--- src/rtl/tdm_frame_deser.sv ---
// Receive end of the serial mic-sum link: deserialises lr_clk-framed words into a
// small FIFO behind a valid/ready stream, flagging short frames and dropped words.
module tdm_frame_deser #(
  parameter int N_CH       = 4,
  parameter int SAMPLE_W   = 8,
  parameter int FIFO_DEPTH = 4,
  localparam int CH_W      = (N_CH > 1) ? $clog2(N_CH) : 1
) (
  input  logic                clk,
  input  logic                rst,
  input  logic                lr_clk,
  input  logic                sd_in,
  output logic                m_valid,
  input  logic                m_ready,
  output logic [SAMPLE_W-1:0] m_data,
  output logic [CH_W-1:0]     m_ch,
  output logic                m_first,
  output logic                overflow,
  output logic                frame_err
);

  localparam int BIT_W = (SAMPLE_W > 1) ? $clog2(SAMPLE_W) : 1;
  localparam int PTR_W = (FIFO_DEPTH > 1) ? $clog2(FIFO_DEPTH) : 1;
  localparam int ENT_W = CH_W + 1 + SAMPLE_W;

  typedef enum logic [1:0] {IDLE, SHIFT, HOLD} state_t;

  state_t              state_q, state_d;
  logic                lr_q, lr_d;
  logic [BIT_W-1:0]    bit_cnt_q, bit_cnt_d;
  logic [CH_W-1:0]     ch_cnt_q, ch_cnt_d;
  logic [SAMPLE_W-1:0] shreg_q, shreg_d;
  logic                push_q, push_d;
  logic [ENT_W-1:0]    push_word_q, push_word_d;
  logic [ENT_W-1:0]    mem_q [FIFO_DEPTH];
  logic [ENT_W-1:0]    mem_d [FIFO_DEPTH];
  logic [PTR_W-1:0]    wr_ptr_q, wr_ptr_d, rd_ptr_q, rd_ptr_d;
  logic [PTR_W:0]      count_q, count_d;
  logic                overflow_q, overflow_d;
  logic                frame_err_q, frame_err_d;

  logic lr_edge, word_done, last_ch;
  logic fifo_full, fifo_pop, fifo_wr;

  assign lr_edge   = lr_clk & ~lr_q;
  assign word_done = (bit_cnt_q == BIT_W'(SAMPLE_W - 1));
  assign last_ch   = (ch_cnt_q == CH_W'(N_CH - 1));

  always_comb begin
    state_d     = state_q;
    lr_d        = lr_clk;
    bit_cnt_d   = bit_cnt_q;
    ch_cnt_d    = ch_cnt_q;
    shreg_d     = shreg_q;
    push_d      = 1'b0;
    push_word_d = push_word_q;
    frame_err_d = frame_err_q;
    case (state_q)
      IDLE, HOLD: begin
        if (lr_edge) begin
          state_d   = SHIFT;
          bit_cnt_d = '0;
          ch_cnt_d  = '0;
        end
      end
      SHIFT: begin
        // An edge on the frame's final bit is a clean frame boundary, anything earlier is short.
        if (lr_edge && !(word_done && last_ch)) begin
          frame_err_d = 1'b1;
          bit_cnt_d   = '0;
          ch_cnt_d    = '0;
          shreg_d     = '0;
        end else begin
          shreg_d = {shreg_q[SAMPLE_W-2:0], sd_in};
          if (word_done) begin
            push_d      = 1'b1;
            push_word_d = {ch_cnt_q, (ch_cnt_q == '0), shreg_d};
            bit_cnt_d   = '0;
            if (last_ch) begin
              ch_cnt_d = '0;
              state_d  = lr_edge ? SHIFT : HOLD;
            end else begin
              ch_cnt_d = ch_cnt_q + CH_W'(1);
            end
          end else begin
            bit_cnt_d = bit_cnt_q + BIT_W'(1);
          end
        end
      end
      default: state_d = IDLE;
    endcase
  end

  // A full FIFO still accepts a push when the head is leaving in the same cycle.
  assign fifo_full = (count_q == (PTR_W + 1)'(FIFO_DEPTH));
  assign fifo_pop  = m_valid && m_ready;
  assign fifo_wr   = push_q && (!fifo_full || fifo_pop);

  always_comb begin
    mem_d      = mem_q;
    wr_ptr_d   = wr_ptr_q;
    rd_ptr_d   = rd_ptr_q;
    count_d    = count_q;
    overflow_d = overflow_q | (push_q && fifo_full && !fifo_pop);
    if (fifo_wr) begin
      mem_d[wr_ptr_q] = push_word_q;
      wr_ptr_d        = wr_ptr_q + PTR_W'(1);
    end
    if (fifo_pop) begin
      rd_ptr_d = rd_ptr_q + PTR_W'(1);
    end
    case ({fifo_wr, fifo_pop})
      2'b10:   count_d = count_q + (PTR_W + 1)'(1);
      2'b01:   count_d = count_q - (PTR_W + 1)'(1);
      default: count_d = count_q;
    endcase
  end

  always_ff @(posedge clk) begin
    if (rst) begin
      state_q     <= IDLE;
      lr_q        <= 1'b1;
      bit_cnt_q   <= '0;
      ch_cnt_q    <= '0;
      shreg_q     <= '0;
      push_q      <= 1'b0;
      push_word_q <= '0;
      for (int i = 0; i < FIFO_DEPTH; i++) begin
        mem_q[i] <= '0;
      end
      wr_ptr_q    <= '0;
      rd_ptr_q    <= '0;
      count_q     <= '0;
      overflow_q  <= 1'b0;
      frame_err_q <= 1'b0;
    end else begin
      state_q     <= state_d;
      lr_q        <= lr_d;
      bit_cnt_q   <= bit_cnt_d;
      ch_cnt_q    <= ch_cnt_d;
      shreg_q     <= shreg_d;
      push_q      <= push_d;
      push_word_q <= push_word_d;
      mem_q       <= mem_d;
      wr_ptr_q    <= wr_ptr_d;
      rd_ptr_q    <= rd_ptr_d;
      count_q     <= count_d;
      overflow_q  <= overflow_d;
      frame_err_q <= frame_err_d;
    end
  end

  assign m_valid                   = (count_q != '0);
  assign {m_ch, m_first, m_data}   = mem_q[rd_ptr_q];
  assign overflow                  = overflow_q;
  assign frame_err                 = frame_err_q;

endmodule

--- config.mk ---
export PLATFORM = asap7
export DESIGN_NAME = tdm_frame_deser
export DESIGN_NICKNAME = d
export VERILOG_FILES = /design/src/rtl/tdm_frame_deser.sv
export SDC_FILE = /design/constraint.sdc
export NUM_CORES = 1
export LEC_CHECK = 0
export ABC_AREA = 1
export BUFFER_PORTS_ARGS = -buffer_cell BUFx2_ASAP7_75t_R
export CAP_MARGIN = 10
export CORE_ASPECT_RATIO = 1.2
export CORE_MARGIN = 0.5
export CORE_UTILIZATION = 55
export CORNER = BC
export CTS_BUF_LIST = BUFx16f_ASAP7_75t_R
export CTS_CLUSTER_SIZE = 28
export DETAILED_ROUTE_END_ITERATION = 8
export PLACE_DENSITY = 0.78
export SLEW_MARGIN = 20
export SYNTH_ARGS = -nofsm -noshare
export SYNTH_HDL_FRONTEND = slang
export SYNTH_SLANG_ARGS = --single-unit
export TNS_END_PERCENT = 20
--- constraint.sdc ---
# times in ps, capacitances in fF
create_clock -name clk -period 200 [get_ports clk]
set_input_delay 50 -clock clk [delete_from_list [all_inputs] [get_ports clk]]
set_output_delay 50 -clock clk [all_outputs]
set_load 1 [all_outputs]
--- asap7_excerpts/config.mk ---
# Excerpt of asap7/config.mk
# A value set with ?= is a default, which the design's own settings replace.
export DONT_USE_CELLS          = *x1p*_ASAP7* *xp*_ASAP7*
export DONT_USE_CELLS          += SDF* ICG*
export PLACE_DENSITY ?= 0.60
export MIN_ROUTING_LAYER       ?= M2
export MIN_CLK_ROUTING_LAYER   ?= M4
export MAX_ROUTING_LAYER       ?= M7
--- asap7_excerpts/tech.lef ---
# Excerpt of asap7/lef/asap7_tech_1x_201209.lef
LAYER M1
  TYPE ROUTING ;
  DIRECTION VERTICAL ;
  PITCH 0.036 ;
  WIDTH 0.018 ;
END M1
LAYER M2
  TYPE ROUTING ;
  DIRECTION HORIZONTAL ;
  WIDTH 0.018 ;
  PITCH 0.045 0.036 ;
END M2
LAYER M3
  TYPE ROUTING ;
  DIRECTION VERTICAL ;
  PITCH 0.036 ;
  WIDTH 0.018 ;
END M3
LAYER M4
  TYPE ROUTING ;
  DIRECTION HORIZONTAL ;
  PITCH 0.048 ;
  WIDTH 0.024 ;
END M4
LAYER M5
  TYPE ROUTING ;
  DIRECTION VERTICAL ;
  PITCH 0.048 ;
  WIDTH 0.024 ;
END M5
LAYER M6
  TYPE ROUTING ;
  DIRECTION HORIZONTAL ;
  PITCH 0.064 ;
  WIDTH 0.032 ;
END M6
LAYER M7
  TYPE ROUTING ;
  DIRECTION VERTICAL ;
  PITCH 0.064 ;
  WIDTH 0.032 ;
  TYPE ROUTING ;
  DIRECTION VERTICAL ;
END M7
# Excerpt of asap7/lef/asap7sc7p5t_28_R_1x_220121a.lef
SITE asap7sc7p5t
  CLASS CORE ;
  SIZE 0.054 BY 0.270 ;
END asap7sc7p5t
--- asap7_excerpts/setRC.tcl ---
# Excerpt of asap7/setRC.tcl
# Resistance in kohm and capacitance in fF, per um of wire. Final timing uses extracted values instead.
set_layer_rc -layer M2 -resistance 4.62311E-02 -capacitance 1.84542E-01
set_layer_rc -layer M3 -resistance 3.63251E-02 -capacitance 1.53955E-01
set_layer_rc -layer M4 -resistance 2.03083E-02 -capacitance 1.89434E-01
set_layer_rc -layer M5 -resistance 1.93005E-02 -capacitance 1.71593E-01
set_layer_rc -layer M6 -resistance 1.18619E-02 -capacitance 1.76146E-01
set_layer_rc -layer M7 -resistance 1.25311E-02 -capacitance 1.47030E-01
set_wire_rc -signal -resistance 3.23151E-02 -capacitance 1.73323E-01
set_wire_rc -clock -resistance 5.13971E-02 -capacitance 1.44549E-01
--- asap7_excerpts/cells.lib ---
/* Parts of the Liberty data used for synthesis and timing (excerpt, values as in the source).
   Cells: for some kinds of gate, the type with the most instances after synthesis of the first run.
   It also covers part of the worst setup path after layout of the first run. Some of that path's
   arcs have their delay table, with only the index points near the path's slews and loads. Of an
   arc's conditions, only those that set its delay on the path are kept. All files have the units
   and conditions of the first. Everything else is left out. */
/* asap7/lib/NLDM/asap7sc7p5t_AO_RVT_FF_nldm_211120.lib.gz */
library (asap7sc7p5t_AO_RVT_FF_nldm_211120) {
  delay_model : table_lookup;
  capacitive_load_unit (1,ff);
  leakage_power_unit : "1pW";
  time_unit : "1ps";
  voltage_unit : "1V";
  input_threshold_pct_fall : 50;
  input_threshold_pct_rise : 50;
  nom_temperature : 0;
  nom_voltage : 0.77;
  output_threshold_pct_fall : 50;
  output_threshold_pct_rise : 50;
  slew_lower_threshold_pct_fall : 10;
  slew_lower_threshold_pct_rise : 10;
  slew_upper_threshold_pct_fall : 90;
  slew_upper_threshold_pct_rise : 90;
  operating_conditions (PVT_0P77V_0C) {
    process : 1;
    temperature : 0;
    voltage : 0.77;
  }
  lu_table_template (delay_template_7x7_x1) {
    variable_1 : input_net_transition;
    variable_2 : total_output_net_capacitance;
  }
  cell (AO21x1_ASAP7_75t_R) {
    area : 0.08748;
    leakage_power () {
      value : 82.0151;
    }
    pin (Y) {
      direction : output;
      function : "(A1 * A2) + (B)";
      timing () {
        related_pin : "A1";
        timing_sense : positive_unate;
        timing_type : combinational;
        cell_fall (delay_template_7x7_x1) {
          index_1 ("10, 20");
          index_2 ("0.72, 1.44");
          values ( \
            "15.7496, 17.9323", \
            "18.6259, 20.8265" \
          );
        }
      }
      timing () {
        related_pin : "B";
        timing_sense : positive_unate;
        timing_type : combinational;
        when : "(!A1 * A2)";
        cell_fall (delay_template_7x7_x1) {
          index_1 ("5, 10, 20");
          index_2 ("1.44, 2.88, 5.76");
          values ( \
            "17.1689, 20.9613, 27.8794", \
            "18.2854, 22.0666, 28.9953", \
            "20.3957, 24.1997, 31.1317" \
          );
        }
      }
    }
    pin (A1) {
      direction : input;
      capacitance : 0.620008;
      rise_capacitance : 0.620008;
      fall_capacitance : 0.611597;
    }
    pin (A2) {
      direction : input;
      capacitance : 0.634173;
      rise_capacitance : 0.634173;
      fall_capacitance : 0.634001;
    }
    pin (B) {
      direction : input;
      capacitance : 0.634463;
      rise_capacitance : 0.626818;
      fall_capacitance : 0.634463;
    }
  }
}
/* asap7/lib/NLDM/asap7sc7p5t_INVBUF_RVT_FF_nldm_220122.lib.gz */
library (asap7sc7p5t_INVBUF_RVT_FF_nldm_211120) {
  lu_table_template (delay_template_7x7_x1) {
    variable_1 : input_net_transition;
    variable_2 : total_output_net_capacitance;
  }
  cell (BUFx2_ASAP7_75t_R) {
    area : 0.0729;
    pin (Y) {
      direction : output;
      function : "A";
      timing () {
        related_pin : "A";
        timing_sense : positive_unate;
        timing_type : combinational;
        cell_rise (delay_template_7x7_x1) {
          index_1 ("5, 10");
          index_2 ("1.44, 2.88");
          values ( \
            "12.833, 15.1458", \
            "14.375, 16.6819" \
          );
        }
      }
    }
    pin (A) {
      direction : input;
      capacitance : 0.577042;
      rise_capacitance : 0.577042;
      fall_capacitance : 0.576706;
    }
  }
  cell (BUFx6f_ASAP7_75t_R) {
    area : 0.1458;
    pin (Y) {
      direction : output;
      function : "A";
      timing () {
        related_pin : "A";
        timing_sense : positive_unate;
        timing_type : combinational;
        cell_fall (delay_template_7x7_x1) {
          index_1 ("10, 20");
          index_2 ("2.88, 5.76, 11.52");
          values ( \
            "13.3651, 14.9841, 17.745", \
            "16.4406, 18.0847, 20.795" \
          );
        }
      }
    }
    pin (A) {
      direction : input;
      capacitance : 1.33316;
      rise_capacitance : 1.33316;
      fall_capacitance : 1.32962;
    }
  }
  cell (INVx2_ASAP7_75t_R) {
    area : 0.05832;
    pin (Y) {
      direction : output;
      function : "!A";
      timing () {
        related_pin : "A";
        timing_sense : negative_unate;
        timing_type : combinational;
        cell_fall (delay_template_7x7_x1) {
          index_1 ("20, 40");
          index_2 ("2.88, 5.76");
          values ( \
            "9.84565, 14.151", \
            "12.6278, 18.3764" \
          );
        }
      }
    }
    pin (A) {
      direction : input;
      capacitance : 1.32045;
      rise_capacitance : 1.31949;
      fall_capacitance : 1.32045;
    }
  }
}
/* asap7/lib/NLDM/asap7sc7p5t_OA_RVT_FF_nldm_211120.lib.gz */
library (asap7sc7p5t_OA_RVT_FF_nldm_211120) {
  cell (OA21x2_ASAP7_75t_R) {
    area : 0.10206;
    leakage_power () {
      value : 118.393;
    }
    pin (Y) {
      direction : output;
      function : "(A1 * B) + (A2 * B)";
    }
    pin (A1) {
      direction : input;
      capacitance : 0.618357;
      rise_capacitance : 0.61012;
      fall_capacitance : 0.618357;
    }
    pin (A2) {
      direction : input;
      capacitance : 0.64849;
      rise_capacitance : 0.64849;
      fall_capacitance : 0.648421;
    }
    pin (B) {
      direction : input;
      capacitance : 0.636321;
      rise_capacitance : 0.636321;
      fall_capacitance : 0.629252;
    }
  }
}
/* asap7/lib/NLDM/asap7sc7p5t_SIMPLE_RVT_FF_nldm_211120.lib.gz */
library (asap7sc7p5t_SIMPLE_RVT_FF_nldm_250407) {
  lu_table_template (delay_template_7x7) {
    variable_1 : input_net_transition;
    variable_2 : total_output_net_capacitance;
  }
  cell (NAND2x1_ASAP7_75t_R) {
    area : 0.08748;
    cell_leakage_power : 73.0228;
    leakage_power () {
      value : 73.0228;
    }
    pin (Y) {
      direction : output;
      function : "(!A) + (!B)";
      timing () {
        related_pin : "B";
        timing_sense : negative_unate;
        timing_type : combinational;
        cell_rise (delay_template_7x7) {
          index_1 ("5, 10, 20, 40");
          index_2 ("0.72, 1.44");
          values ( \
            "6.22961, 8.31209", \
            "7.80387, 9.91639", \
            "10.0462, 12.84", \
            "13.3297, 16.99" \
          );
        }
      }
    }
    pin (A) {
      direction : input;
      capacitance : 1.07898;
      rise_capacitance : 1.07898;
      fall_capacitance : 1.04531;
    }
    pin (B) {
      direction : input;
      capacitance : 1.08055;
      rise_capacitance : 1.07894;
      fall_capacitance : 1.08055;
    }
  }
  cell (NOR2x1_ASAP7_75t_R) {
    area : 0.08748;
    cell_leakage_power : 45.8729;
    leakage_power () {
      value : 45.8729;
    }
    pin (Y) {
      direction : output;
      function : "(!A * !B)";
    }
    pin (A) {
      direction : input;
      capacitance : 1.08944;
      rise_capacitance : 1.05275;
      fall_capacitance : 1.08944;
    }
    pin (B) {
      direction : input;
      capacitance : 1.10419;
      rise_capacitance : 1.10419;
      fall_capacitance : 1.10223;
    }
  }
}
/* asap7/lib/NLDM/asap7sc7p5t_SEQ_RVT_FF_nldm_220123.lib */
library (asap7sc7p5t_SEQ_RVT_FF_nldm_220123) {
  lu_table_template (delay_template_7x7) {
    variable_1 : input_net_transition;
    variable_2 : total_output_net_capacitance;
  }
  cell (DFFHQNx1_ASAP7_75t_R) {
    area : 0.2916;
    leakage_power () {
      value : 150.698;
    }
    pin (QN) {
      direction : output;
      function : "IQN";
      timing () {
        related_pin : "CLK";
        timing_sense : non_unate;
        timing_type : rising_edge;
        cell_rise (delay_template_7x7) {
          index_1 ("5, 10");
          index_2 ("1.44, 2.88, 5.76");
          values ( \
            "37.0862, 42.5329, 51.6495", \
            "38.6193, 44.0722, 53.2093" \
          );
        }
      }
    }
    pin (CLK) {
      direction : input;
      capacitance : 0.52201;
      rise_capacitance : 0.517449;
      fall_capacitance : 0.52201;
    }
    pin (D) {
      direction : input;
      capacitance : 0.62135;
      rise_capacitance : 0.62135;
      fall_capacitance : 0.619256;
    }
    ff (IQN,IQNN) {
      clocked_on : "CLK";
      next_state : "!D";
    }
  }
}
Yosys cells after proc, flatten, opt, wreduce, memory -nomap -nowiden
Cells that the tools add are included.
{"block": "op_classes", "eq_ne": 12, "n_addsub": 6, "mux": 24, "reduce_logical": 23, "bitwise_logic": 7, "magnitude_cmp": 3}
{"op": "$bwmux 44", "n": 1}
{"op": "$mux 11", "n": 3}
{"op": "$bmux 11 s2", "n": 1}
{"op": "$demux 11 s2", "n": 1}
{"op": "$mux 2", "n": 9}
{"op": "$pmux 3 s2", "n": 2}
{"op": "$mux 3", "n": 3}
{"op": "$ne 2x2->1 const B", "n": 4}
{"op": "$pmux 2 s2", "n": 2}
{"op": "$logic_and 1x1->1", "n": 7}
{"op": "$mux 7", "n": 1}
{"op": "$add 2x1->2 const B", "n": 3}
{"op": "$add 3x1->3 const B", "n": 2}
{"op": "$eq 2x2->1 const B", "n": 3}
{"op": "$eq 3x3->1 const B", "n": 2}
{"op": "$ge 3x3->1 const B", "n": 2}
{"op": "$not 2->3", "n": 2}
{"op": "$reduce_and 3->1", "n": 2}
{"op": "$eq 2x1->1 const B", "n": 2}
{"op": "$logic_not 2->1", "n": 2}
{"op": "$reduce_and 2->1", "n": 2}
{"op": "$reduce_and 4->1", "n": 1}
{"op": "$reduce_bool 2->1", "n": 2}
{"op": "$logic_not 1->1", "n": 3}
{"op": "other kinds (11)", "n": 13}
{"block": "totals", "word_cells": 91, "register_bits": 80, "inputBits": 5, "output_inout_bits": 14}

Logic depth before layout (Yosys ltp)
Gate-level depths: netlist of the first run.
{"block": "logic_depth", "word_depth": 7, "ltp_mapped": 9, "depth_no_buf": 7}

Worst setup path after synthesis of the first run
Ideal clock, no wire load.
{"block": "synth_timing", "kind": "register -> register", "start": "register ch_cnt_q[0]", "end": "register push_word_q[0]", "stages_incl_launch_ff": 6, "setup_ps": 12.4, "t_arrival_ps": 168.6, "path_buffers": 0, "t_required_ps": 187.6, "path_slack_ps": 18.9, "period_less_slack_ps": 181.1, "path_cell_list": "DFFHQNx1 -> INVx4 -> NAND2x2 -> AOI211x1 -> NAND2x2 -> OAI22x1"}
{"block": "synth_between", "elab_chain_len": 6}
{"item": "start, declared", "line_no": "31", "rtl": "logic [CH_W-1:0] ch_cnt_q, ch_cnt_d;"}
{"item": "start signal, assigned", "line_no": "140", "rtl": "ch_cnt_q <= ch_cnt_d;"}
{"item": "$eq 2x2->1", "line_no": "47", "rtl": "assign last_ch = (ch_cnt_q == CH_W'(N_CH - 1));"}
{"item": "$logic_and 1x1->1", "line_no": "68", "rtl": "if (lr_edge && !(word_done && last_ch)) begin"}
{"item": "$logic_not 1->1", "line_no": "68"}
{"item": "$logic_and 1x1->1", "line_no": "68"}
{"item": "$not 1->1 (no source line)"}
{"item": "$reduce_and 3->1 (no source line)"}
{"item": "end signal, assigned", "line_no": "143", "rtl": "push_word_q <= push_word_d;"}
{"item": "end, declared", "line_no": "34", "rtl": "logic [ENT_W-1:0] push_word_q, push_word_d;"}
No other way between the ends.
A chain may end at the register's enable or synchronous reset.

Worst setup path after layout of the first run
{"block": "layout_timing", "start": "register rd_ptr_q[1]", "end": "output port m_first"}
{"block": "layout_between", "elab_chain_len": 4}
{"item": "start, declared", "line_no": "37", "rtl": "logic [PTR_W-1:0] wr_ptr_q, wr_ptr_d, rd_ptr_q, rd_ptr_d;"}
{"item": "start signal, assigned", "line_no": "146", "rtl": "rd_ptr_q <= rd_ptr_d;"}
{"item": "$not 2->3 (implied by the code)", "line_no": "154", "rtl": "assign {m_ch, m_first, m_data} = mem_q[rd_ptr_q];"}
{"item": "$bmux 11 s2", "line_no": "154"}
{"item": "$mux 11 (implied by the code) (2 in a row)", "line_no": "154"}
{"item": "end, declared", "line_no": "17", "rtl": "output logic m_first,"}
No other way between the ends. The select of a mux whose other input is x is not followed.

Cells and area after synthesis of the first run, for the excerpt's cell types
{"lib_cell": "DFFHQNx1", "n": 80, "area_um2": 23.328}
{"lib_cell": "AO21x1", "n": 47, "area_um2": 4.112}
{"lib_cell": "NAND2x1", "n": 42, "area_um2": 3.674}
{"lib_cell": "NOR2x1", "n": 41, "area_um2": 3.587}
{"lib_cell": "OA21x2", "n": 35, "area_um2": 3.572}
{"lib_cell": "BUFx2", "n": 17, "area_um2": 1.239}
{"lib_cell": "INVx2", "n": 2, "area_um2": 0.117}
{"lib_cell": "BUFx6f", "n": 1, "area_um2": 0.146}
{"lib_cell": "types not in the excerpt (16)", "n": 160, "area_um2": 15.761}
{"lib_cell": "all cells", "n": 425, "area_um2": 55.535}

Worst setup path after layout of the first run, arc by arc
With extracted wires. A load is pins plus wire; the timer also models wire resistance, so a delay can differ from the table's value at that load.
{"block": "layout_launch", "kind": "register -> output", "launch_clk_at_ps": 35.8}
{"lib_cell": "DFFHQNx1", "pins": "CLK to QN", "edges": "rise to rise", "wire_delay_in_ps": 0.0, "input_transition_ps": 8.2, "fanout": 2, "output_load_fF": 2.94, "arc_delay_ps": 43.6, "out_arrival_ps": 79.4}
{"lib_cell": "INVx2", "pins": "A to Y", "edges": "rise to fall", "wire_delay_in_ps": 0.2, "input_transition_ps": 26.5, "fanout": 3, "output_load_fF": 3.95, "arc_delay_ps": 12.4, "out_arrival_ps": 91.9}
{"lib_cell": "BUFx6f", "pins": "A to Y", "edges": "fall to fall", "wire_delay_in_ps": 0.3, "input_transition_ps": 16.4, "fanout": 7, "output_load_fF": 5.93, "arc_delay_ps": 16.3, "out_arrival_ps": 108.5}
{"lib_cell": "AO21x1", "pins": "A1 to Y", "edges": "fall to fall", "wire_delay_in_ps": 1.6, "input_transition_ps": 10.5, "fanout": 1, "output_load_fF": 0.83, "arc_delay_ps": 16.2, "out_arrival_ps": 126.3}
{"lib_cell": "AO21x1", "pins": "B to Y", "edges": "fall to fall", "wire_delay_in_ps": 0.1, "input_transition_ps": 8.0, "fanout": 1, "output_load_fF": 1.60, "arc_delay_ps": 18.1, "out_arrival_ps": 144.5}
{"lib_cell": "NAND2x1", "pins": "B to Y", "edges": "fall to rise", "wire_delay_in_ps": 0.3, "input_transition_ps": 11.9, "fanout": 1, "output_load_fF": 0.61, "arc_delay_ps": 7.9, "out_arrival_ps": 152.7}
{"lib_cell": "BUFx2", "pins": "A to Y", "edges": "rise to rise", "wire_delay_in_ps": 0.0, "input_transition_ps": 9.3, "fanout": 1, "output_load_fF": 1.07, "arc_delay_ps": 13.6, "out_arrival_ps": 166.3}
{"block": "layout_path_end", "t_arrival_ps": 166.3, "t_required_ps": 150.0, "path_slack_ps": -16.3}

==> results of run 1 <==
## registers in the layout, indices dropped and copies added, names as in the netlist
name	cells
ch_cnt_q	2
rd_ptr_q	2
state_q	2
push_word_q	11
wr_ptr_q	2
mem_q	44
push_q	1
count_q	3
shreg_q	7
overflow	1
lr_q	1
frame_err	1
bit_cnt_q	3
## worst max path at each step
stage / start / end / cells past startpoint
2_1_floorplan: ch_cnt_q[0]$_SDFFE_PP0P_ / push_word_q[0]$_SDFFE_PP0P_ / 5
3_3_place_gp: m_ready / wr_ptr_q[1]$_SDFFE_PP0P_ / 8
3_5_place_dp: m_ready / wr_ptr_q[1]$_SDFFE_PP0P_ / 8
4_1_cts: rd_ptr_q[1]$_SDFFE_PP0P_ / m_data[5] / 6
5_1_grt: rd_ptr_q[1]$_SDFFE_PP0P_ / m_data[2] / 6
6_report: rd_ptr_q[1]$_SDFFE_PP0P_ / m_first / 6
## cells in the final DEF, fill, tap and decap left out
cell type,netlist,final
INVx4,1,1
DFFHQNx1,80,80
INVx3,2,2
NOR2x1,41,41
BUFx3,4,14
INVx1,31,30
OA21x2,35,35
AOI21x1,40,40
OAI22x1,7,7
AND4x2,1,1
BUFx6f,1,8
AND3x1,7,7
AO21x1,47,47
AOI211x1,4,4
INVx2,2,7
NAND2x2,7,7
OAI21x1,22,22
NOR2x2,1,1
NAND2x1,42,42
BUFx2,17,14
BUFx16f,0,9
OA211x2,1,1
AND2x2,27,27
OR2x2,3,3
## metal layers
| metal | share of wire, % | vias up |
|---|---|---|
| M7 | 0 | - |
| M3 | 53 | 116 |
| M6 | 0 | 0 |
| M5 | 2.4 | 0 |
| M4 | 5.3 | 26 |
| M2 | 39 | 1893 |
| M1 | - | 1438 |
## critical path: cells and delay by family, from the launching register on
family / cells / cell delay (ps)
DFF: 1 / 44
buffers and inverters: 3 / 42
and+or+nand+nor: 1 / 8
AOI/OAI and AO/OA: 2 / 34
## cell families (layout without fill, tap and decap cells)
kind of cell           after synthesis  in the layout
flip-flops                          80             80
buffers and inverters               60             85
AND/OR/NAND/NOR                    129            129
AO/OA/AOI/OAI                      156            156
## where the power goes
| part | internal, mW | switching, mW |
|---|---|---|
| logic | 0.152 | 0.198 |
| clock network | 0.413 | 0.239 |
| registers | 0.639 | 0.0162 |
## cell type report
class	instances	area, um^2	share of cell area (%)
clock buffer	9	2.89	4.62
tap	80	2.33	3.74
timing repair buffer	36	3.41	5.46
clock inverter	4	0.219	0.350
sequential	80	23.3	37.4
multi-input combinational	285	28.5	45.7
inverter	36	1.74	2.78
## metrics by stage
| step | area [um^2] | setup WS (ps) | TNS (ps) | power, mW | hold WS, ps |
|---|---|---|---|---|---|
| after floorplan | 55.5 | 18.9 | 0 | 0.960 | 38.4 |
| after global placement | 58.8 | -1.89 | -2.25 | 1.01 | 39.9 |
| after detailed placement | 58.8 | -2.71 | -9.74 | 1.01 | 40.1 |
| after CTS | 62.4 | -15.9 | -164 | 1.66 | 28.7 |
| after global routing | 62.4 | -23.6 | -234 | 1.70 | 29.5 |
| final | 62.4 | -16.3 | -161 | 1.66 | 29.9 |
## repair_timing
action | CTS | global route
gates resized for setup | 12 | 2
cloned | 1 | 0
endpoints found under the setup margin | 11 | 11
hold buffers | 0 | 0
setup buffers | 3 | 0
pin swaps | 6 | 4
==> metrics.cfg, run 1 <==
[setup_path]
crit_path_start_kind=register
ff2ff_path_depth=7
reg2reg_from=count_q[2]$_SDFFE_PP0P_
r2r_setup_slack_ps=13
critPathSlowestCell=DFFHQNx1
crit_path_end_kind=primary output
critical-path-max-stage-delay_ps=44
r2r_end=wr_ptr_q[1]$_SDFFE_PP0P_
crit_required_ps=150
crit_fanout=7
cp_cell_sequence=INVx2, BUFx6f, AO21x1, AO21x1, NAND2x1, BUFx2
cpMostUsedCell=AO21x1
critPathKind=register to primary output
worstPathArrival_ps=166

[sta]
min_period_ps=216
slew_viol_final=0
worst_slew_margin_rel_pct=72.3
finalSetupViolations=11
final_hold_viol_count=0
period_share_pct=108
tightest_slew_ps=88.6
fin_ws_ps=-16.3
fmax_mhz=4620
clock_skew_ps=2.99
rsz0062_at_grt=true

[global_routing]
grt_max_degree=29
grt.overflow.total=0
grt_util_m2_pct=19.9
grt_busiest_layer=M2
use_m3_pct=18.6
grt_pass1_wl_um=1420
grt_pass1_vias=3282
grtUsageTotal_pct=8.99
use_m4_pct=2.19

[routing]
drcViolationCount=0
firstDrtPassIters=4
drt-initial-drc-count=56
viasPerCell=6.55
vias=3473
wirelength_um=834
m4_length_um=44
wl_m2_um=324
m3_length_um=445
ant_nets=0
wl_per_cell_um=1.57

[die]
num_rows=40
core_um2=98.6
die_area_um2=122
start_util_pct=56.3
die_w_um=10.2
io_pins=19
die_h_um=12.0

[hold_path]
hold_end=push_word_q[0]$_SDFFE_PP0P_
hp-class=primary input to register
hold_start=sd_in
min_path_cells=3

[pwr]
p_per_area_nw_per_um2=26500
leakage_nw=41.3
ir_drop_uv=8410

[layout]
antenna_cells=0
instances_no_fill=530
fin_util_pct=63.4
final_nets=453
n_fill_cell=533
drive_gt1_share_pct=28.9
syn2layout_area_growth_pct=12.4

[clock_network]
clk_latency_ps=37
cts_tree=built
cts.sinks=80
clk_path_buf_depth=2
root_buffer=BUFx16f
clk_pin_slew_worst_paths_ps=8
cts_inserted_buffers=9
h-tree-depth=3

[place]
dp.cells=514
portBuffers=18
gp_congestion=0.541
dp_hpwl_um=599

[synthesis]
synthSimpleGateAreaFrac_pct=21.2
netlist_area_um2=55.5
synth_fa_ha_area_share_pct=0
synth_comb_area_leader=compound AO/OA/AOI/OAI gates
yosysTopAreaCellShare_pct=42.0
synth_cell_types=24
ys_ff_latch=80
synth.most_common_cell=DFFHQNx1
syn-num-nets=430
yosysWarnings=1
yosysTopAreaCell=DFFHQNx1
synthCells=425
async_flop_share_pct=0
synth_xor_area_share_pct=0
synth_top_flop_cell=DFFHQNx1
seq_area_frac_synth_pct=42.0
synthTopCellsByCount=DFFHQNx1, AO21x1, NAND2x1
synth_compound_area_share_pct=30.2
synthTopCellsByArea=DFFHQNx1, AOI21x1, AO21x1, NAND2x1, NOR2x1
avgSynthCellArea_um2=0.131

[status]
status=finished with violations
violations=setup timing

[job]
drv_cap=0

Note: power is estimated with default switching activity, not from simulation.
==> run 2, diff against run 1 <==
CORE_UTILIZATION = 53   (was 55)
PLACE_DENSITY = 0.75   (was 0.78)
==> metrics.cfg, run 2 (same netlist as run 1, synthesis figures left out) <==
[status]
status=finished with violations
violations=setup timing

[place]
gp_congestion=0.542  ; +0.17%
dp_hpwl_um=592  ; -1.1%
portBuffers=18  ; unchanged

[routing]
wl_per_cell_um=1.57  ; -0.12%
wirelength_um=844  ; +1.2%
firstDrtPassIters=4  ; unchanged
viasPerCell=6.46  ; -1.5%
vias=3467  ; -0.17%
drcViolationCount=0  ; unchanged
ant_nets=0  ; unchanged
drt-initial-drc-count=69  ; +23%

[die]
die_h_um=12.2  ; +1.7%
die_w_um=10.3  ; +1.7%
num_rows=41  ; +2.5%
io_pins=19  ; unchanged
die_area_um2=126  ; +3.4%
core_um2=103  ; +4.3%
start_util_pct=54.0  ; -2.3 points

[setup_path]
worstPathArrival_ps=170  ; +4 ps
crit_required_ps=150  ; about the same
crit_family=flip-flops
cp_cell_sequence=BUFx6f, AO21x1, AO21x1, NAND2x1, BUFx2
crit_fanout=23  ; +16
critical-path-max-stage-delay_ps=42  ; about the same
critPathKind=register to primary output
crit_path_start_kind=register
critPathSlowestCell=DFFHQNx1
critPathBufInv=2  ; -1
cpMostUsedCell=AO21x1
crit_path_end_kind=primary output

[sta]
fmax_mhz=4540  ; -1.7%
timing.hold.ws_ps=28.7  ; -1.20 ps
worst_slew_margin_rel_pct=77.7  ; +5.4 points
slew_viol_final=0  ; unchanged
min_period_ps=220  ; +3.79 ps
tightest_slew_ps=71.4  ; -17.2 ps
rsz0062_at_grt=true
fin_ws_ps=-20.1  ; -3.79 ps
clock_skew_ps=2.97  ; -0.0244 ps
final_hold_viol_count=0  ; unchanged
finalSetupViolations=11  ; unchanged
period_share_pct=110  ; +1.9 points

[pwr]
p_total_mw=1.74  ; +4.8%
p_clk_share_pct=42.2  ; +2.8 points
ir_drop_uv=7800  ; -7.2%
leakage_nw=42.3  ; +2.5%
p_per_area_nw_per_um2=27400  ; +3.3%
netSwitchingFraction_pct=27.6  ; +0.28 points
p_int_mw=1.26  ; +4.4%
power_switching_mw=0.480  ; +5.8%
seqPwrFrac_pct=37.6  ; -1.9 points
pwr-share-comb_pct=20.2  ; -0.9 points

[global_routing]
grt_pass1_wl_um=1430  ; +0.92%
grtUsageTotal_pct=8.79  ; -0.20 points
grt_max_degree=33  ; +14%
grt.overflow.total=0  ; unchanged
grt_pass1_vias=3325  ; +1.3%

[layout]
layout_commonest_cell=DFFHQNx1
largest_reg_flops=44  ; unchanged
antenna_cells=0  ; unchanged
final_cell_mix=DFFHQNx1, AO21x1, NAND2x1
largestRegisters=mem_q: 44 flops, push_word_q: 11 flops, shreg_q: 7 flops
syn2layout_area_growth_pct=14.0
largest-register=mem_q
drive_gt1_share_pct=29.9  ; +1.0 points
final_nets=455  ; +0.44%

[clock_network]
clk_pin_slew_worst_paths_ps=10  ; about the same
clk_latency_ps=37  ; about the same
root_buffer=BUFx16f
h-tree-depth=3  ; unchanged
clk_path_buf_depth=2  ; unchanged
cts_tree=built
cts_inserted_buffers=9  ; unchanged
cts.sinks=80  ; unchanged

[hold_path]
hp-class=primary input to register

[job]
drv_cap=0  ; unchanged

==> run 2: cell type report <==
| class | count | area, um^2 |
|---|---|---|
| fillers | 535 | 39.5 |
| multi-input cells | 285 | 28.5 |
| flip-flops and latches | 80 | 23.3 |
| repair buffers | 38 | 3.72 |
| clock buffers | 10 | 3.21 |
| well taps | 82 | 2.39 |
| inverters | 36 | 1.74 |
| clock inverters | 6 | 0.408 |
==> run 2: routing by layer <==
layer	wire [um]	global-route usage, %	vias to the layer above
M3	450	19.0	108
M4	44	2.05	23
M1	-	-	1445
M2	330	18.7	1891
M5	19	3.06	0
M7	0	0	-
M6	0	0	0
==> run 2: tightest hold or removal path, cell delays in order <==
cell and delay (ps):
BUFx2 11, INVx1 8, OAI22x1 7
==> run 2: power by group through the flow <==
stage / Combinational [mW] / Sequential [mW] / Clock (mW)
after global routing: 0.367 / 0.654 / 0.755
after detailed placement: 0.341 / 0.668 / 0
after floorplan: 0.291 / 0.669 / 0
after CTS: 0.353 / 0.654 / 0.736
final: 0.351 / 0.654 / 0.732
after global placement: 0.339 / 0.668 / 0
==> run 2: worst paths after layout <==
| check | start | to | slack, ps | cells past startpoint |
|---|---|---|---|---|
| setup / recovery | rd_ptr_q[1]$_SDFFE_PP0P_ | m_data[1] | -20 | 5 |
| hold / removal | sd_in | push_word_q[0]$_SDFFE_PP0P_ | 29 | 3 |
| setup reg to reg | count_q[2]$_SDFFE_PP0P_ | mem_q[4]$_SDFFE_PP0P_ | 22 | 8 |
| hold reg to reg | shreg_q[5]$_SDFFE_PP0P_ | push_word_q[6]$_SDFFE_PP0P_ | 40 | 1 |
==> run 2: timing repair <==
item	in CTS	in global routing
cloned	1	0
gates resized for setup	12	1
pin swaps	5	0
setup endpoints to repair	11	11
hold buffers	0	0
endpoints found under the hold margin	0	0
setup buffers	3	0
==> run 2: metrics by stage <==
stage          utilization (%)  instance area [um^2]  instances  setup WS, ps  setup TNS (ps)
2_1_floorplan                -                  55.5        425          18.9               0
3_3_place_gp              57.5                  59.1        517          8.38               0
3_5_place_dp              57.5                  59.1        517          5.61               0
4_1_cts                   61.6                  63.3        537         -18.7            -198
5_1_grt                   61.6                  63.3        537         -26.3            -268
6_report                  61.6                  63.3        537         -20.1            -206
==> run 3, diff against run 2 <==
clock period = 210 ps   (was 200 ps; I/O delays follow)
==> metrics.cfg, run 3 (same netlist as run 1, synthesis figures left out) <==
[status]
status=finished with violations
violations=setup timing

[routing]
wirelength_um=846  ; +0.24%
wl_per_cell_um=1.58  ; +0.80%
firstDrtPassIters=3  ; -1
drcViolationCount=0  ; unchanged
drt-initial-drc-count=37  ; -46%
vias=3417  ; -1.4%
ant_nets=0  ; unchanged
viasPerCell=6.40  ; -0.89%

[layout]
layout_commonest_cell=DFFHQNx1
antenna_cells=0  ; unchanged
final_cell_mix=DFFHQNx1, AO21x1, NAND2x1
largest-register=mem_q
largestRegisters=mem_q: 44 flops, push_word_q: 11 flops, shreg_q: 7 flops
drive_gt1_share_pct=29.0  ; -0.91 points
largest_reg_flops=44  ; unchanged
syn2layout_area_growth_pct=13.1
final_nets=452  ; -0.66%
instances_no_fill=534  ; -0.56%

[sta]
slew_viol_final=0  ; unchanged
tightest_slew_ps=72.3  ; +0.943 ps
clock_skew_ps=3.42  ; +0.447 ps
finalSetupViolations=11  ; unchanged
period_share_pct=104
timing.hold.ws_ps=31.0  ; +2.32 ps
fmax_mhz=4570
final_hold_viol_count=0  ; unchanged
rsz0062_at_grt=true
min_period_ps=219
worst_slew_margin_rel_pct=77.4  ; -0.29 points
fin_ws_ps=-8.96  ; +11.2 ps

[clock_network]
clk_latency_ps=37  ; about the same
root_buffer=BUFx16f
clk_pin_slew_worst_paths_ps=9  ; about the same
h-tree-depth=3  ; unchanged
cts_inserted_buffers=9  ; unchanged
cts_tree=built
cts.sinks=80  ; unchanged
clk_path_buf_depth=2  ; unchanged

[setup_path]
worstPathArrival_ps=166  ; -4 ps
critPathKind=register to primary output
crit_fanout=23  ; unchanged
crit_required_ps=158  ; +8 ps
ff2ff_path_depth=8  ; unchanged
r2r_end=mem_q[27]$_SDFFE_PP0P_
reg2reg_from=count_q[2]$_SDFFE_PP0P_
crit_path_start_kind=register
crit_path_end_kind=primary output
r2r_setup_slack_ps=19  ; -3 ps

[place]
portBuffers=18  ; unchanged
dp_hpwl_um=588  ; -0.71%
gp_congestion=0.545  ; +0.52%
dp.cells=514  ; -0.58%

[global_routing]
grt_max_degree=33  ; unchanged
grt_pass1_wl_um=1460  ; +2.2%
grtUsageTotal_pct=8.79  ; about the same
grt_pass1_vias=3303  ; -0.66%
grt.overflow.total=0  ; unchanged

[job]
drv_cap=0  ; unchanged

[hold_path]
hp-class=primary input to register
hold_end=push_word_q[0]$_SDFFE_PP0P_
min_path_cells=3  ; unchanged
hold_start=sd_in

[die]
die_area_um2=126  ; unchanged
num_rows=41  ; unchanged
io_pins=19  ; unchanged
core_um2=103  ; unchanged
start_util_pct=54.0  ; unchanged
die_w_um=10.3  ; unchanged
die_h_um=12.2  ; unchanged

[pwr]
ir_drop_uv=9030  ; +16%
netSwitchingFraction_pct=28.0  ; +0.34 points
p_clk_share_pct=40.1  ; -2.1 points
p_per_area_nw_per_um2=25500  ; -7.2%
p_total_mw=1.60  ; -7.9%
pwr-share-comb_pct=20.9  ; +0.7 points
leakage_nw=41.7  ; -1.5%
seqPwrFrac_pct=39.0  ; +1.4 points
power_switching_mw=0.448  ; -6.8%
p_int_mw=1.15  ; -8.4%

[run 3: cell count changes in the layout (fill, tap and decap cells not counted), sizes merged]
cell  delta
BUF      -4
INV      +1
[run 3: power by group through the flow]
stage	clock (mW)	sequential, mW	combinational, mW
4_1_cts	0.645	0.625	0.334
3_3_place_gp	0	0.637	0.319
6_report	0.641	0.624	0.334
5_1_grt	0.664	0.624	0.348
2_1_floorplan	0	0.637	0.277
3_5_place_dp	0	0.638	0.321
[run 3: critical path: stages, from the launching register on]
cell	delay [ps]
DFFHQNx1	43
BUFx6f	23
AO21x1	19
AO21x1	17
NAND2x1	9
BUFx3	13
[run 3: timing repair]
action	in CTS	in global routing
cloned	1	0
hold buffers	0	0
gates resized for setup	13	3
setup buffers	3	0
pin swaps	5	5
setup endpoints to repair	11	11
[run 3: through the flow]
| stage | setup slack [ps] | instance area, um^2 | utilization (%) | setup TNS [ps] |
|---|---|---|---|---|
| floorplan | 27.1 | 55.5 | - | 0 |
| global placement | 12.4 | 58.8 | 57.2 | 0 |
| detailed placement | 9.86 | 58.8 | 57.2 | 0 |
| CTS | -9.78 | 62.8 | 61.0 | -98.2 |
| global route | -15.2 | 62.8 | 61.1 | -158 |
| finish | -8.96 | 62.8 | 61.1 | -89.6 |
[run 3: worst max path at each step]
stage	from	endpoint	slack, ps	cells after the start
floorplan	lr_clk	push_word_q[0]$_SDFFE_PP0P_	27	5
global placement	m_ready	mem_q[3]$_SDFFE_PP0P_	12	9
detailed placement	m_ready	mem_q[6]$_SDFFE_PP0P_	10	9
CTS	rd_ptr_q[1]$_SDFFE_PP0P_	m_first	-10	6
global route	rd_ptr_q[1]$_SDFFE_PP0P_	m_data[5]	-15	6
finish	rd_ptr_q[1]$_SDFFE_PP0P_	m_data[4]	-9	5
[run 3: per-layer routing]
layer	up-vias	track usage (%)	wire, um
M4	22	2.21	37
M1	1439	-	-
M2	1862	19.3	352
M3	94	18.7	439
M6	0	0	0
M5	0	2.60	17
M7	-	0	0
[run 3: cell type report]
| type | count | area, um^2 |
|---|---|---|
| Fill cell | 524 | 40.0 |
| Inverter | 36 | 1.74 |
| Clock inverter | 7 | 0.394 |
| Sequential cell | 80 | 23.3 |
| Clock buffer | 9 | 2.89 |
| Tap cell | 82 | 2.39 |
| Multi-Input combinational cell | 285 | 28.5 |
| Timing Repair Buffer | 35 | 3.54 |
